`src/rtl/cmp_trip_detector.sv`:
```
// -----------------------------------------------------------------------------
// cmp_trip_detector
//
// Purpose:
//   Sits directly behind the 4-bit magnitude comparator. Debounces the
//   comparator's one-hot lesser/greater/equal flags into a hysteretic trip
//   state: DEBOUNCE consecutive valid "greater" samples trip the block and
//   DEBOUNCE consecutive valid "lesser" samples release it. Samples are only
//   taken when in_valid is high; cycles with in_valid low do not break a run.
//
// Parameters:
//   DEBOUNCE  consecutive qualifying samples needed to trip/release (1..15)
//   CNT_W     width of the optional trip-event counter
//
// Ports:
//   clk            rising-edge clock
//   rst            asynchronous active-high reset
//   in_valid       flags are sampled only when this is 1
//   lesser         comparator a<b flag
//   greater        comparator a>b flag
//   equal          comparator a==b flag
//   clear          synchronous clear back to IDLE (priority over in_valid)
//   tripped        registered trip level
//   trip_pulse     one-cycle pulse on entry to TRIPPED
//   release_pulse  one-cycle pulse on exit from TRIPPED to IDLE
//   flag_err       one-cycle pulse when a valid sample is not one-hot
//   dbg_state      current FSM state (IDLE=0, ARM_HI=1, TRIPPED=2, ARM_LO=3)
//   trip_count     saturating trip counter (only with CMP_TRIP_COUNT_EN)
//
// Handshake: there is no back-pressure. A sample is consumed on every rising
// clk edge where in_valid=1; the block is always ready.
//
// Configuration macro:
//   CMP_TRIP_COUNT_EN  adds the trip_count port and its saturating counter.
// -----------------------------------------------------------------------------
module cmp_trip_detector #(
  parameter int unsigned DEBOUNCE = 3,
  parameter int unsigned CNT_W    = 8
) (
  input  logic             clk,
  input  logic             rst,
  input  logic             in_valid,
  input  logic             lesser,
  input  logic             greater,
  input  logic             equal,
  input  logic             clear,
  output logic             tripped,
  output logic             trip_pulse,
  output logic             release_pulse,
  output logic             flag_err,
  output logic [1:0]       dbg_state
`ifdef CMP_TRIP_COUNT_EN
  ,
  output logic [CNT_W-1:0] trip_count
`endif
);

  typedef enum logic [1:0] {
    IDLE    = 2'd0,
    ARM_HI  = 2'd1,
    TRIPPED = 2'd2,
    ARM_LO  = 2'd3
  } state_e;

  localparam logic [3:0] DEB = 4'(DEBOUNCE);

  state_e     state_q, state_d;
  logic [3:0] run_q, run_d;
  logic       tripped_q, tripped_d;
  logic       trip_pulse_q, trip_pulse_d;
  logic       release_pulse_q, release_pulse_d;
  logic       flag_err_q, flag_err_d;

  logic       one_hot;
  logic       greater_ok;
  logic       lesser_ok;
  logic [3:0] run_inc;
  logic       run_hit;

  // A non-one-hot sample is treated exactly like "equal": it only ever
  // breaks a run, never extends one.
  assign one_hot    = (lesser & ~greater & ~equal) |
                      (~lesser & greater & ~equal) |
                      (~lesser & ~greater & equal);
  assign greater_ok = one_hot & greater;
  assign lesser_ok  = one_hot & lesser;

  // run_q never reaches DEB (it is cleared on the hitting edge), so the
  // increment cannot wrap for DEBOUNCE <= 15.
  assign run_inc = run_q + 4'd1;
  assign run_hit = (run_inc == DEB);

  // ---------------------------------------------------------------------------
  // State register
  // ---------------------------------------------------------------------------
  always_ff @(posedge clk or posedge rst) begin
    if (rst) begin
      state_q <= IDLE;
      run_q   <= 4'd0;
    end else begin
      state_q <= state_d;
      run_q   <= run_d;
    end
  end

  // ---------------------------------------------------------------------------
  // Next-state logic
  // ---------------------------------------------------------------------------
  always_comb begin
    state_d = state_q;
    run_d   = run_q;
    if (clear) begin
      state_d = IDLE;
      run_d   = 4'd0;
    end else if (in_valid) begin
      unique case (state_q)
        IDLE, ARM_HI: begin
          if (greater_ok) begin
            if (run_hit) begin
              state_d = TRIPPED;
              run_d   = 4'd0;
            end else begin
              state_d = ARM_HI;
              run_d   = run_inc;
            end
          end else begin
            // lesser, equal or malformed flags: no run toward a trip
            state_d = IDLE;
            run_d   = 4'd0;
          end
        end
        TRIPPED, ARM_LO: begin
          if (lesser_ok) begin
            if (run_hit) begin
              state_d = IDLE;
              run_d   = 4'd0;
            end else begin
              state_d = ARM_LO;
              run_d   = run_inc;
            end
          end else begin
            state_d = TRIPPED;
            run_d   = 4'd0;
          end
        end
        default: begin
          state_d = IDLE;
          run_d   = 4'd0;
        end
      endcase
    end
  end

  // ---------------------------------------------------------------------------
  // Output logic (next values of the registered outputs)
  // ---------------------------------------------------------------------------
  always_comb begin
    tripped_d       = (state_d == TRIPPED) || (state_d == ARM_LO);
    trip_pulse_d    = 1'b0;
    release_pulse_d = 1'b0;
    flag_err_d      = 1'b0;
    if (!clear && in_valid) begin
      trip_pulse_d    = ((state_q == IDLE) || (state_q == ARM_HI)) &&
                        (state_d == TRIPPED);
      release_pulse_d = ((state_q == TRIPPED) || (state_q == ARM_LO)) &&
                        (state_d == IDLE);
      flag_err_d      = ~one_hot;
    end
  end

  always_ff @(posedge clk or posedge rst) begin
    if (rst) begin
      tripped_q       <= 1'b0;
      trip_pulse_q    <= 1'b0;
      release_pulse_q <= 1'b0;
      flag_err_q      <= 1'b0;
    end else begin
      tripped_q       <= tripped_d;
      trip_pulse_q    <= trip_pulse_d;
      release_pulse_q <= release_pulse_d;
      flag_err_q      <= flag_err_d;
    end
  end

  assign tripped       = tripped_q;
  assign trip_pulse    = trip_pulse_q;
  assign release_pulse = release_pulse_q;
  assign flag_err      = flag_err_q;
  assign dbg_state     = state_q;

`ifdef CMP_TRIP_COUNT_EN
  // ---------------------------------------------------------------------------
  // Saturating trip counter
  // ---------------------------------------------------------------------------
  logic [CNT_W-1:0] count_q, count_d;

  always_comb begin
    count_d = count_q;
    if (clear) begin
      count_d = '0;
    end else if (trip_pulse_d && (count_q != {CNT_W{1'b1}})) begin
      count_d = count_q + CNT_W'(1);
    end
  end

  always_ff @(posedge clk or posedge rst) begin
    if (rst) begin
      count_q <= '0;
    end else begin
      count_q <= count_d;
    end
  end

  assign trip_count = count_q;
`endif

endmodule

```
`config.mk`:
```
export PLATFORM = asap7
export DESIGN_NAME = cmp_trip_detector
export DESIGN_NICKNAME = d
export VERILOG_FILES = /design/src/rtl/cmp_trip_detector.sv
export SDC_FILE = /design/constraint.sdc
export NUM_CORES = 1
export LEC_CHECK = 0
export BUFFER_PORTS_ARGS = -buffer_cell BUFx2_ASAP7_75t_R
export CAP_MARGIN = 0
export CORE_AREA = 1.2 1.2 5.3 5.5
export CORNER = BC
export DETAILED_ROUTE_END_ITERATION = 10
export DIE_AREA = 0 0 6.5 6.7
export PLACE_DENSITY = 0.8
export REMOVE_ABC_BUFFERS = 1
export SLEW_MARGIN = 10
export SYNTH_ARGS = -nofsm -noshare
export SYNTH_HDL_FRONTEND = slang
export SYNTH_SLANG_ARGS = --single-unit
```
`constraint.sdc`:
```
# times in ps, capacitances in fF
create_clock -name clk -period 260 [get_ports clk]
set_input_delay 26 -clock clk [delete_from_list [all_inputs] [get_ports clk]]
set_output_delay 26 -clock clk [all_outputs]
set_load 3 [all_outputs]
```
Word-level counts from Yosys, hierarchy flattened
Cells that the tools add are included.
{"block": "word_totals", "output_inout_bits": 6, "register_bits": 10, "word_cells": 55, "inputBits": 7}
{"block": "op_classes", "reduce_logical": 12, "n_eq_ne": 6, "bitwise_logic": 14, "n_mux": 16, "addsub": 1}
{"op": "two-way mux 4 bit", "count": 5}
{"op": "two-way mux 2 bit", "count": 6}
{"op": "AND 1 bit", "count": 8}
{"op": "equality test 2 bit (second input constant)", "count": 4}
{"op": "one-hot mux 4 bit (2 select lines)", "count": 1}
{"op": "adder 4 x 1 -> 4 bit (second input constant)", "count": 1}
{"op": "equality test 4 x 2 -> 1 bit (second input constant)", "count": 1}
{"op": "logical NOT 2 bit", "count": 2}
{"op": "NOT 1 bit", "count": 4}
{"op": "one-hot mux 2 bit (2 select lines)", "count": 1}
{"op": "OR reduction 2 bit", "count": 2}
{"op": "logical AND 1 bit", "count": 3}
{"op": "logical OR 1 bit", "count": 3}
{"op": "two-way mux 1 bit", "count": 3}
{"op": "equality test 2 x 1 -> 1 bit (second input constant)", "count": 1}
{"op": "bitwise OR 1 bit", "count": 2}
{"op": "nonzero test 2 bit", "count": 1}
{"op": "logical NOT 1 bit", "count": 1}

Longest topological paths before layout
Gate-level depths: netlist of run 1.
{"block": "logic_depth", "ltp_word": 13, "ltp_mapped": 4, "ltp_nobuf": 4}

Least setup slack after synthesis of run 1
OpenSTA, ideal clock, no wires.
{"block": "synth_timing", "path_kind": "flip-flop to flip-flop", "start": "reg state_q[1], in the netlist dbg_state[1]", "end": "reg run_q[1]", "path_slack_ps": 108.9, "setup_time_ps": 14.8, "path_stages_with_launch": 5, "t_arrival_ps": 136.3, "synth_period_minus_slack_ps": 151.1, "required_time_ps": 245.2, "n_path_buf": 0, "cell_sequence": "DFFASRHQNx1 INVx2 AND3x1 OA211x2 AO221x2"}
{"block": "synth_via", "elab_chain_cells": 5, "word_cells_on_any_way": 9, "classes_between": "eq/ne: 3; mux: 3; reduce/logical: 3"}
{"element": "start: declaration", "line": "67", "text": "state_e state_q, state_d;"}
{"element": "start signal: assignment", "line": "101", "text": "state_q <= state_d;"}
{"element": "equality test 2 bit, or another cell as far along", "line": "116", "text": "unique case (state_q)"}
{"element": "OR reduction 2 bit", "line": "116"}
{"element": "one-hot mux 4 bit (2 select lines) (*)", "line": "116"}
{"element": "two-way mux 4 bit (*)", "line": "115", "text": "end else if (in_valid) begin"}
{"element": "two-way mux 4 bit (*)", "line": "112", "text": "if (clear) begin"}
{"element": "end signal: assignment", "line": "102", "text": "run_q <= run_d;"}
{"element": "end: declaration", "line": "68", "text": "logic [3:0] run_q, run_d;"}
Mark *: on every way between the ends. The rest lies on a longest branch, timed or not. The select of a mux whose other input is x is not followed.
A chain may end at the register's enable or synchronous reset.

Worst setup path after layout of run 1
Ends and elaborated chain as after synthesis.

==> results of run 1 <==
-- logic make-up after synthesis --
| group | share of synthesized area [%] |
|---|---|
| flops | 43.3 |
| other cells | 0.556 |
| xor+xnor | 4.07 |
| compound gates | 17.6 |
| simple gates | 24.3 |
| buf+inv | 10.2 |
-- state kept, by name, summed over array words and instances, names as in the netlist --
signal,cells
dbg_state,2
run_q,4
trip_pulse,1
release_pulse,1
flag_err,1
-- power by group --
| group | leakage (nW) | internal [W] | switching, W |
|---|---|---|---|
| sequential | 0.902 | 0.0000298 | 0.000000390 |
| combinational | 3.75 | 0.00000529 | 0.00000829 |
| clock | 0.174 | 0.0000203 | 0.0000176 |
-- worst min path at each step --
stage / from / end / slack [ps] / cells after the start
floorplan: rst / dbg_state[0] / 23 / 1
global placement: rst / release_pulse / 37 / 2
detailed placement: rst / release_pulse / 37 / 2
CTS: rst / release_pulse / 8 / 2
global route: rst / release_pulse / 8 / 2
finish: rst / dbg_state[0] / 8 / 2
-- cells in the final DEF, fill, tap and decap left out, drive strengths merged, types with 2 or more instances in the layout --
master     netlist  routed
AND2             3       3
AND3             7       7
AND4             2       2
AO21             3       3
AO221            2       2
BUF              1      16
DFFASRHQN        9       9
INV             16      16
NOR2             5       5
OA211            6       6
OR3              2       2
OR4              2       2
TIEHI            1       9
XNOR2            2       2
-- layer usage --
layer | up-vias | routed length [um]
M5 | 0 | 7
M4 | 4 | 17
M7 | - | 0
M2 | 324 | 52
M6 | 0 | 0
M1 | 243 | -
M3 | 30 | 58
-- per-stage QoR --
stage | total power [W] | hold WS, ps
6_report | 0.0000817 | 8.03
3_3_place_gp | 0.0000444 | 37.2
5_1_grt | 0.0000854 | 7.55
2_1_floorplan | 0.0000396 | 23.1
4_1_cts | 0.0000822 | 7.85
3_5_place_dp | 0.0000445 | 37.2
-- cell type report --
cell class                 instances  area (um2)  share of cell area [%]
multi-input combinational         35        3.62                    35.5
tie                                9       0.394                    3.86
sequential                         9        3.41                    33.5
inverter                          16       0.729                    7.15
tap                               30       0.875                    8.58
clock buffer                       4       0.292                    2.86
timing repair buffer              12       0.875                    8.58
==> insert_results.sql, run 1 <==
INSERT INTO impl_metrics (metric_group, metric, value, unit) VALUES
('die', 'core_area', '16.4', 'um2'),
('synthesis', 'warning_count_from_the_yosys_run', '1', ''),
('synthesis', 'synthesis.instances', '62', ''),
('clock_tree', 'clock_sinks', '9', ''),
('finish', 'final_design_area_no_fill', '10.2', 'um2'),
('global_routing', 'global_route.usage.total', '4.33', '%'),
('critical_path', 'r2r_setup_slack', '102', 'ps'),
('clock_tree', 'cts.root.buffer_cell', 'BUFx2_ASAP7_75t_R', ''),
('die', 'floorplan.die.height', '6.70', 'um'),
('finish', 'drive_above_1_share', '38.8', '%'),
('critical_path', 'cp_max_fo', '6', ''),
('critical_path', 'timing.critical_path.buf_inv', '1', ''),
('synthesis', 'yosys-top-cells-area', 'DFFASRHQNx1_ASAP7_75t_R, OA211x2_ASAP7_75t_R, AND3x1_ASAP7_75t_R', ''),
('min_path', 'hold_class', 'in2async', ''),
('timing', 'period_needed', '158', 'ps'),
('critical_path', 'crit_family', 'compound AO/OA/AOI/OAI gates', ''),
('critical_path', 'cp-startpoint', 'dbg_state[1]', ''),
('critical_path', 'reg2regPathDepth', '4', ''),
('timing', 'finalHoldViolCount', '0', ''),
('synthesis', 'async_flop_share', '100', '%'),
('clock_tree', 'postCtsSetupBuffers', '0', ''),
('clock_tree', 'cts_tree', 'done', ''),
('timing', 'relative_max_transition_margin', '83.1', '%'),
('clock_tree', 'number_of_buffers_created_by_cts', '3', ''),
('clock_tree', 'clk_pin_slew', '13', 'ps'),
('synthesis', 'synth_top_area_share', '43.3', '%'),
('synthesis', 'yosys_most_used_dff', 'DFFASRHQNx1_ASAP7_75t_R', ''),
('critical_path', 'timing.critical_path.cells', 'INVx2, AND3x1, OA211x2, AO221x2', ''),
('clock_tree', 'clockBufferDepth', '2', ''),
('critical_path', 'max_stage_delay', '50', 'ps'),
('die', 'dieWidth', '6.50', 'um'),
('global_routing', 'grt_most_used_layer', 'M2', ''),
('placement', 'detailedPlace.worstSlack', '105', 'ps'),
('critical_path', 'cp_data_arrival_time', '173', 'ps'),
('synthesis', 'synthesis.area', '7.87', 'um2'),
('clock_tree', 'insertion_delay', '28', 'ps'),
('clock_tree', 'htreeDepth', '1', ''),
('timing', 'grt_setup_unrepaired', 'false', ''),
('critical_path', 'total_number_of_cells_along_the_worst_setup_path', '4', ''),
('synthesis', 'post_synth_num_cell_types', '17', ''),
('global_routing', 'pin_count_of_the_biggest_net_entering_global_routing', '10', ''),
('placement', 'post-place-cells', '111', ''),
('drt', 'drc', '0', ''),
('critical_path', 'worst-setup-path-type', 'reg2reg', ''),
('global_routing', 'grt_first_pass_wirelength', '227', 'um'),
('timing', 'fin_setup_tns', '0', 'ps'),
('timing', 'fin_crit_share', '60.7', '%'),
('drt', 'avgRoutedWirePerCell', '1.18', 'um'),
('finish', 'antenna_cells', '0', ''),
('synthesis', 'synth.cells.most_frequent', 'INVx1_ASAP7_75t_R, DFFASRHQNx1_ASAP7_75t_R, AND3x1_ASAP7_75t_R', ''),
('pwr', 'cellLeakagePower', '4.82', 'nW'),
('pwr', 'peak_vdd_ir', '1.92', 'mV'),
('finish', 'area_growth_syn_to_layout', '29.4', '%'),
('clock_tree', 'cts.hold.buffers_added', '0', ''),
('synthesis', 'yosysMostFrequentCell', 'INVx1_ASAP7_75t_R', ''),
('timing', 'timing.final.max_slew_violations', '0', ''),
('timing', 'worst_slack', '102', 'ps'),
('placement', 'placed_cell_area', '9.90', 'um2'),
('placement', 'post-dp-hpwl', '110', 'um'),
('timing', 'worstMarginPinSlew', '54.1', 'ps'),
('global_routing', 'number_of_global_route_vias_before_repair', '589', ''),
('critical_path', 'r2r_end', 'run_q[1]', ''),
('critical_path', 'worstReg2RegStart', 'dbg_state[1]', ''),
('drt', 'antenna_violating_nets_left', '0', ''),
('job', 'max_cap_violations', '0', ''),
('status', 'outcome', 'finished clean', ''),
('finish', 'fillCellCount', '101', ''),
('synthesis', 'postSynthRegisterBits', '9', ''),
('timing', 'achievable-frequency', '6340', 'MHz'),
('die', 'rows', '15', ''),
('pwr', 'power_density', '8020', 'nW/um2');
No activity file was read; power rests on OpenSTA's default activity.
==> inputs of run 2 (changes only) <==
--- a/config.mk
+++ b/config.mk
@@ -7,11 +7,11 @@
 export LEC_CHECK = 0
 export BUFFER_PORTS_ARGS = -buffer_cell BUFx2_ASAP7_75t_R
 export CAP_MARGIN = 0
-export CORE_AREA = 1.2 1.2 5.3 5.5
+export CORE_MARGIN = 1.2
+export CORE_UTILIZATION = 47
 export CORNER = BC
 export DETAILED_ROUTE_END_ITERATION = 10
-export DIE_AREA = 0 0 6.5 6.7
-export PLACE_DENSITY = 0.8
+export PLACE_DENSITY = 0.81
 export REMOVE_ABC_BUFFERS = 1
 export SLEW_MARGIN = 10
 export SYNTH_ARGS = -nofsm -noshare
==> constraint.sdc (replaced) <==
# times in ps, capacitances in fF
create_clock -name clk -period 138 [get_ports clk]
set_input_delay 13.8 -clock clk [delete_from_list [all_inputs] [get_ports clk]]
set_output_delay 13.8 -clock clk [all_outputs]
set_load 3 [all_outputs]
==> run 2 against run 1 <==
  * The run now ends with negative setup slack unresolved
  * Power increased by 95%
  * Cell area increased by 14%
  * Combinational power increased by 130%
  * Final cell count increased by 13%
  * Sequential power increased by 88%
==> insert_results.sql, run 2 (synthesis gave the netlist of run 1 again) <==
INSERT INTO impl_metrics (metric_group, metric, value, unit) VALUES
('global_routing', 'grt_overflow', '0', ''),
('finish', 'register_area', '3.41', 'um2'),
('global_routing', 'number_of_global_route_vias_before_repair', '687', ''),
('timing', 'finalHoldViolCount', '0', ''),
('finish', 'fillCellCount', '87', ''),
('finish', 'max_flop_register', 'run_q', ''),
('clock_tree', 'clk_pin_slew', '13', 'ps'),
('die', 'rows', '14', ''),
('placement', 'post-place-cells', '121', ''),
('finish', 'flip_flop_count_of_the_largest_register_after_layout', '4', ''),
('timing', 'worst_slack', '-11.6', 'ps'),
('drt', 'antenna_violating_nets_left', '0', ''),
('critical_path', 'critical_path.endpoint_type', 'flip-flop', ''),
('critical_path', 'timing.critical_path.cells', 'INVx2, AND3x2, OA211x2, AO221x2', ''),
('global_routing', 'global_route.usage.total', '5.11', '%'),
('drt', 'avgRoutedWirePerCell', '1.22', 'um'),
('finish', 'area_growth_syn_to_layout', '47.6', '%'),
('placement', 'numPortBuffers', '12', ''),
('critical_path', 'worst-setup-path-type', 'reg2reg', ''),
('die', 'dieWidth', '6.49', 'um'),
('timing', 'relative_max_transition_margin', '82.9', '%'),
('critical_path', 'cp_data_arrival_time', '165', 'ps'),
('clock_tree', 'cts_tree', 'done', ''),
('die', 'ios', '13', ''),
('die', 'floorplan.die.height', '6.49', 'um'),
('finish', 'postLayoutCoreUtil', '75.9', '%'),
('global_routing', 'pin_count_of_the_biggest_net_entering_global_routing', '10', ''),
('finish', 'final_cell_mix', 'BUFx2_ASAP7_75t_R, BUFx3_ASAP7_75t_R, INVx1_ASAP7_75t_R', ''),
('finish', 'layout.cells.most_common', 'BUFx2_ASAP7_75t_R', ''),
('drt', 'm2Wirelength', '55', 'um'),
('die', 'design.die.area', '42.1', 'um2'),
('critical_path', 'worst_path_max_delay_cell', 'DFFASRHQNx1_ASAP7_75t_R', ''),
('clock_tree', 'clock_sinks', '9', ''),
('critical_path', 'cp_max_fo', '6', ''),
('timing', 'report.final.setup_viol', '8', ''),
('timing', 'period_needed', '150', 'ps'),
('status', 'failed_checks', 'negative setup slack', ''),
('timing', 'achievable-frequency', '6680', 'MHz'),
('timing', 'worstMarginPinSlew', '54.8', 'ps'),
('clock_tree', 'cts.root.buffer_cell', 'BUFx2_ASAP7_75t_R', ''),
('drt', 'vias_per_cell', '5.16', ''),
('timing', 'grt_setup_unrepaired', 'true', ''),
('clock_tree', 'number_of_buffers_created_by_cts', '3', ''),
('critical_path', 'critical_path_required', '153', 'ps'),
('finish', 'post_route_non_filler_standard_cell_count', '130', ''),
('finish', 'antenna_cells', '0', ''),
('timing', 'fin_crit_share', '108', '%'),
('finish', 'layout.nets', '110', ''),
('min_path', 'hold_class', 'in2async', ''),
('drt', 'm3_length', '79', 'um'),
('clock_tree', 'insertion_delay', '29', 'ps'),
('die', 'core_area', '15.3', 'um2'),
('placement', 'detailedPlace.worstSlack', '-13.2', 'ps'),
('pwr', 'cellLeakagePower', '6.69', 'nW'),
('drt', 'first_pass_iters', '3', ''),
('finish', 'final_design_area_no_fill', '11.6', 'um2'),
('drt', 'first_iter_violations', '9', ''),
('placement', 'gp_routability_congestion', '0.535', ''),
('drt', 'finalWirelength', '159', 'um'),
('finish', 'multi_input_gate_area', '3.63', 'um2'),
('clock_tree', 'clockBufferDepth', '2', ''),
('placement', 'placed_cell_area', '10.9', 'um2'),
('drt', 'drc', '0', ''),
('critical_path', 'timing.critical_path.from_type', 'flip-flop', ''),
('drt', 'dr_wl_m4', '13', 'um'),
('drt', 'vias', '671', ''),
('clock_tree', 'htreeDepth', '1', ''),
('status', 'outcome', 'finished, violations left', ''),
('critical_path', 'max_stage_delay', '50', 'ps'),
('job', 'max_cap_violations', '0', ''),
('placement', 'post-dp-hpwl', '131', 'um'),
('timing', 'timing.final.max_slew_violations', '0', ''),
('pwr', 'power_density', '13700', 'nW/um2'),
('finish', 'drive_above_1_share', '50.0', '%'),
('timing', 'timing.clock.skew', '2.00', 'ps'),
('global_routing', 'grt_first_pass_wirelength', '267', 'um'),
('pwr', 'peak_vdd_ir', '3.71', 'mV'),
('die', 'start_util', '51.4', '%');
run 2: critical path, delay by kind of cell, from the launching register on:
family	cells	cell delay (ps)
flip-flops	1	50
AO/OA/AOI/OAI	2	49
AND/OR/NAND/NOR	1	27
buffers and inverters	1	10
run 2: stage by stage:
stage / hold slack [ps] / power (W) / setup TNS (ps)
2_1_floorplan: 10.9 / 0.0000746 / -56.8
3_3_place_gp: 24.6 / 0.0000875 / -23.6
3_5_place_dp: 25.0 / 0.0000879 / -35.4
4_1_cts: 7.54 / 0.000160 / -42.8
5_1_grt: 8.63 / 0.000165 / -63.1
6_report: 7.24 / 0.000160 / -32.2
run 2: where the power goes:
group	internal [W]	switching (W)
Sequential	0.0000562	0.000000541
Clock	0.0000383	0.0000333
Combinational	0.0000140	0.0000173
run 2: timing repair:
item / 4_1_cts / 5_1_grt
endpoints found under the setup margin: 6 / 6
hold buffers: 1 / 0
endpoints found under the hold margin: 9 / 0
setup buffers: 2 / 2
gates resized for setup: 1 / 0
pin swaps: 4 / 2
run 2: area by class of cell:
| cell class | instances | share of cell area [%] |
|---|---|---|
| clock buffer | 4 | 2.51 |
| tap | 28 | 7.03 |
| sequential | 9 | 29.4 |
| tie | 9 | 3.39 |
| timing repair buffer | 29 | 20.2 |
| inverter | 16 | 6.27 |
| multi-input combinational | 35 | 31.2 |
run 2: worst paths after layout:
| kind | from | end | slack, ps | depth (start not counted) |
|---|---|---|---|---|
| max | dbg_state[1] | run_q[1] | -12 | 4 |
| min | rst | run_q[2] | 7 | 3 |
| min reg2reg | dbg_state[0] | dbg_state[0] | 49 | 2 |
| min in group clk | clear | dbg_state[0] | 11 | 3 |
| max reg2reg | dbg_state[1] | run_q[1] | -12 | 4 |
| max in group asynchronous | rst | release_pulse | 119 | 3 |
run 2: per-layer routing:
metal	part of all wire, %	vias to the layer above	global-route usage (%)
M1	-	277	-
M2	35	344	9.42
M3	50	41	10.4
M4	8.2	9	1.50
M5	6.9	0	3.79
M6	0	0	0
M7	0	-	0
==> inputs of run 3 (changes only) <==
--- a/config.mk
+++ b/config.mk
@@ -7,11 +7,12 @@
 export LEC_CHECK = 0
 export BUFFER_PORTS_ARGS = -buffer_cell BUFx2_ASAP7_75t_R
 export CAP_MARGIN = 0
-export CORE_MARGIN = 1.2
-export CORE_UTILIZATION = 47
+export CORE_AREA = 1.2 1.2 5.3 5.5
 export CORNER = BC
+export CTS_BUF_LIST = BUFx4_ASAP7_75t_R
 export DETAILED_ROUTE_END_ITERATION = 10
-export PLACE_DENSITY = 0.81
+export DIE_AREA = 0 0 6.5 6.7
+export PLACE_DENSITY = 0.82
 export REMOVE_ABC_BUFFERS = 1
 export SLEW_MARGIN = 10
 export SYNTH_ARGS = -nofsm -noshare
==> run 3 against run 2 <==
  * The flow still finishes with violations (negative setup slack)
  * Fmax up 1.3%
  * Clock-buffer cell count unchanged
  * Final cell count unchanged
  * Non-clock buffer count down 2
  * Sequential power about the same
  * Critical path depth unchanged
  * Die area up 3.3%
  * Sequential share of layout area down 1.1 points
  * Routed wire length up 1.9%
  * Combinational power up 4%
==> insert_results.sql, run 3 (synthesis gave the netlist of run 1 again) <==
INSERT INTO impl_metrics (metric_group, metric, value, unit) VALUES
('critical_path', 'cp_max_fo', '3', ''),
('timing', 'timing.clock.skew', '1.01', 'ps'),
('pwr', 'cellLeakagePower', '7.32', 'nW'),
('drt', 'dr_wl_m4', '17', 'um'),
('critical_path', 'timing.critical_path.from_type', 'flip-flop', ''),
('drt', 'vias_per_cell', '5.04', ''),
('pwr', 'power_density', '15900', 'nW/um2'),
('clock_tree', 'clock_sinks', '9', ''),
('min_path', 'hold_class', 'in2async', ''),
('job', 'max_cap_violations', '0', ''),
('critical_path', 'timing.critical_path.cells', 'INVx1, OR4x1, OA211x2, AO221x2', ''),
('critical_path', 'max_stage_delay', '47', 'ps'),
('critical_path', 'timing.critical_path.buf_inv', '1', ''),
('pwr', 'clock_power_share', '53.5', '%'),
('timing', 'fin_setup_tns', '-27.9', 'ps'),
('drt', 'first_pass_iters', '2', ''),
('critical_path', 'worst-setup-path-type', 'reg2reg', ''),
('pwr', 'switching_share', '27.2', '%'),
('timing', 'worst_hold_margin', '1.19', 'ps'),
('timing', 'grt_setup_unrepaired', 'true', ''),
('die', 'start_util', '48.0', '%'),
('finish', 'layout.nets', '108', ''),
('drt', 'antenna_violating_nets_left', '0', ''),
('timing', 'report.final.setup_viol', '7', ''),
('drt', 'finalWirelength', '162', 'um'),
('pwr', 'internal-power', '0.000140', 'W'),
('finish', 'final_cell_mix', 'INVx1_ASAP7_75t_R, BUFx2_ASAP7_75t_R, BUFx3_ASAP7_75t_R', ''),
('critical_path', 'r2r_end', 'run_q[1]', ''),
('pwr', 'p_sw', '0.0000522', 'W'),
('die', 'ios', '13', ''),
('finish', 'layout.cells.most_common', 'INVx1_ASAP7_75t_R', ''),
('clock_tree', 'number_of_buffers_created_by_cts', '3', ''),
('status', 'failed_checks', 'negative setup slack', ''),
('critical_path', 'r2r_setup_slack', '-10', 'ps'),
('placement', 'numPortBuffers', '12', ''),
('finish', 'final_design_area_no_fill', '12.1', 'um2'),
('timing', 'relative_max_transition_margin', '83.4', '%'),
('critical_path', 'cp_data_arrival_time', '179', 'ps'),
('critical_path', 'worst_path_max_delay_cell', 'DFFASRHQNx1_ASAP7_75t_R', ''),
('finish', 'drive_above_1_share', '50.0', '%'),
('critical_path', 'critical_path_required', '170', 'ps'),
('drt', 'drc', '0', ''),
('critical_path', 'reg2regPathDepth', '4', ''),
('timing', 'achievable-frequency', '6770', 'MHz'),
('pwr', 'combPwrFrac', '16.9', '%'),
('critical_path', 'worstReg2RegStart', 'run_q[0]', ''),
('critical_path', 'crit_family', 'compound AO/OA/AOI/OAI gates', ''),
('timing', 'period_needed', '148', 'ps'),
('finish', 'area_growth_syn_to_layout', '53.2', '%'),
('drt', 'first_iter_violations', '5', ''),
('timing', 'timing.final.max_slew_violations', '0', ''),
('drt', 'm2Wirelength', '59', 'um'),
('drt', 'top_layer_used', 'M5', ''),
('timing', 'worstMarginPinSlew', '53.0', 'ps'),
('global_routing', 'global_route.usage.total', '5.48', '%'),
('finish', 'flip_flop_count_of_the_largest_register_after_layout', '4', ''),
('global_routing', 'number_of_global_route_vias_before_repair', '702', ''),
('global_routing', 'grt_overflow', '0', ''),
('critical_path', 'critical_path.endpoint_type', 'flip-flop', ''),
('finish', 'fillCellCount', '89', ''),
('die', 'floorplan.die.height', '6.70', 'um'),
('critical_path', 'total_number_of_cells_along_the_worst_setup_path', '4', ''),
('drt', 'avgRoutedWirePerCell', '1.25', 'um'),
('clock_tree', 'clk_pin_slew', '10', 'ps'),
('status', 'outcome', 'finished, violations left', ''),
('timing', 'worst_slack', '-9.75', 'ps'),
('clock_tree', 'insertion_delay', '35', 'ps'),
('placement', 'post-dp-hpwl', '125', 'um'),
('drt', 'vias', '655', ''),
('timing', 'fin_crit_share', '107', '%'),
('drt', 'm3_length', '76', 'um'),
('clock_tree', 'cts.root.buffer_cell', 'BUFx4_ASAP7_75t_R', ''),
('global_routing', 'pin_count_of_the_biggest_net_entering_global_routing', '10', ''),
('placement', 'gp_routability_congestion', '0.497', ''),
('clock_tree', 'cts_tree', 'done', ''),
('clock_tree', 'htreeDepth', '1', ''),
('die', 'rows', '15', ''),
('die', 'dieWidth', '6.50', 'um'),
('finish', 'max_flop_register', 'run_q', ''),
('placement', 'placed_cell_area', '10.9', 'um2'),
('timing', 'finalHoldViolCount', '0', ''),
('global_routing', 'grt_first_pass_wirelength', '291', 'um'),
('die', 'design.die.area', '43.6', 'um2'),
('pwr', 'peak_vdd_ir', '4.62', 'mV'),
('pwr', 'seq_power_share', '29.6', '%'),
('die', 'core_area', '16.4', 'um2'),
('finish', 'antenna_cells', '0', ''),
('clock_tree', 'clockBufferDepth', '2', '');
run 3: changes by cell type in the layout (fill, tap and decap cells not counted), sizes merged:
cell	before	now
BUF	33	31
run 3: worst register-to-register path, stage by stage, from the launching register on:
cell and delay (ps):
DFFASRHQNx1_ASAP7_75t_R 47, INVx1_ASAP7_75t_R 11, OR4x1_ASAP7_75t_R 30, OA211x2_ASAP7_75t_R 31
AO221x2_ASAP7_75t_R 26
run 3: what timing repair did:
action / in CTS / in global routing
endpoints found under the setup margin: 8 / 10
hold endpoints to repair: 9 / 0
setup buffers: 2 / 1
resized for setup: 11 / 1
hold buffers: 1 / 0
pin swaps: 2 / 4
run 3: power by group through the flow:
stage,clock network [W],logic [W],registers (W)
after global placement,0,0.0000292,0.0000582
final,0.000103,0.0000325,0.0000569
after detailed placement,0,0.0000295,0.0000583
after floorplan,0,0.0000165,0.0000582
after global routing,0.000107,0.0000346,0.0000569
after CTS,0.000103,0.0000320,0.0000569
run 3: worst max-delay path by stage:
stage / start / end / slack (ps)
after floorplan: dbg_state[1] / run_q[1] / -18
after global placement: run_q[0] / run_q[1] / -15
after detailed placement: run_q[0] / run_q[1] / -17
after CTS: run_q[0] / run_q[1] / -8
after global routing: run_q[0] / run_q[1] / -14
final: run_q[0] / run_q[1] / -10
run 3: through the flow:
| step | util, % | setup WS [ps] | total power, W | instances |
|---|---|---|---|---|
| after floorplan | - | -18.1 | 0.0000746 | 69 |
| after global placement | 66.2 | -14.5 | 0.0000875 | 122 |
| after detailed placement | 66.2 | -17.1 | 0.0000878 | 122 |
| after CTS | 72.9 | -8.24 | 0.000192 | 129 |
| after global routing | 73.5 | -14.5 | 0.000199 | 130 |
| final | 73.5 | -9.75 | 0.000192 | 130 |
run 3: layout make-up:
cell class,count,area [um2],share of cell area (%)
inverter,16,0.729,6.05
multi-input combinational,35,3.75,31.1
tie,9,0.394,3.26
tap,30,0.875,7.26
sequential,9,3.41,28.3
timing repair buffer,27,2.49,20.7
clock buffer,4,0.408,3.39
run 3: per-layer routing:
layer	global-route usage, %	vias to the layer above
M1	-	273
M2	10.3	337
M3	11.2	40
M4	1.26	5
M5	4.22	0
M6	0	0
M7	0	-
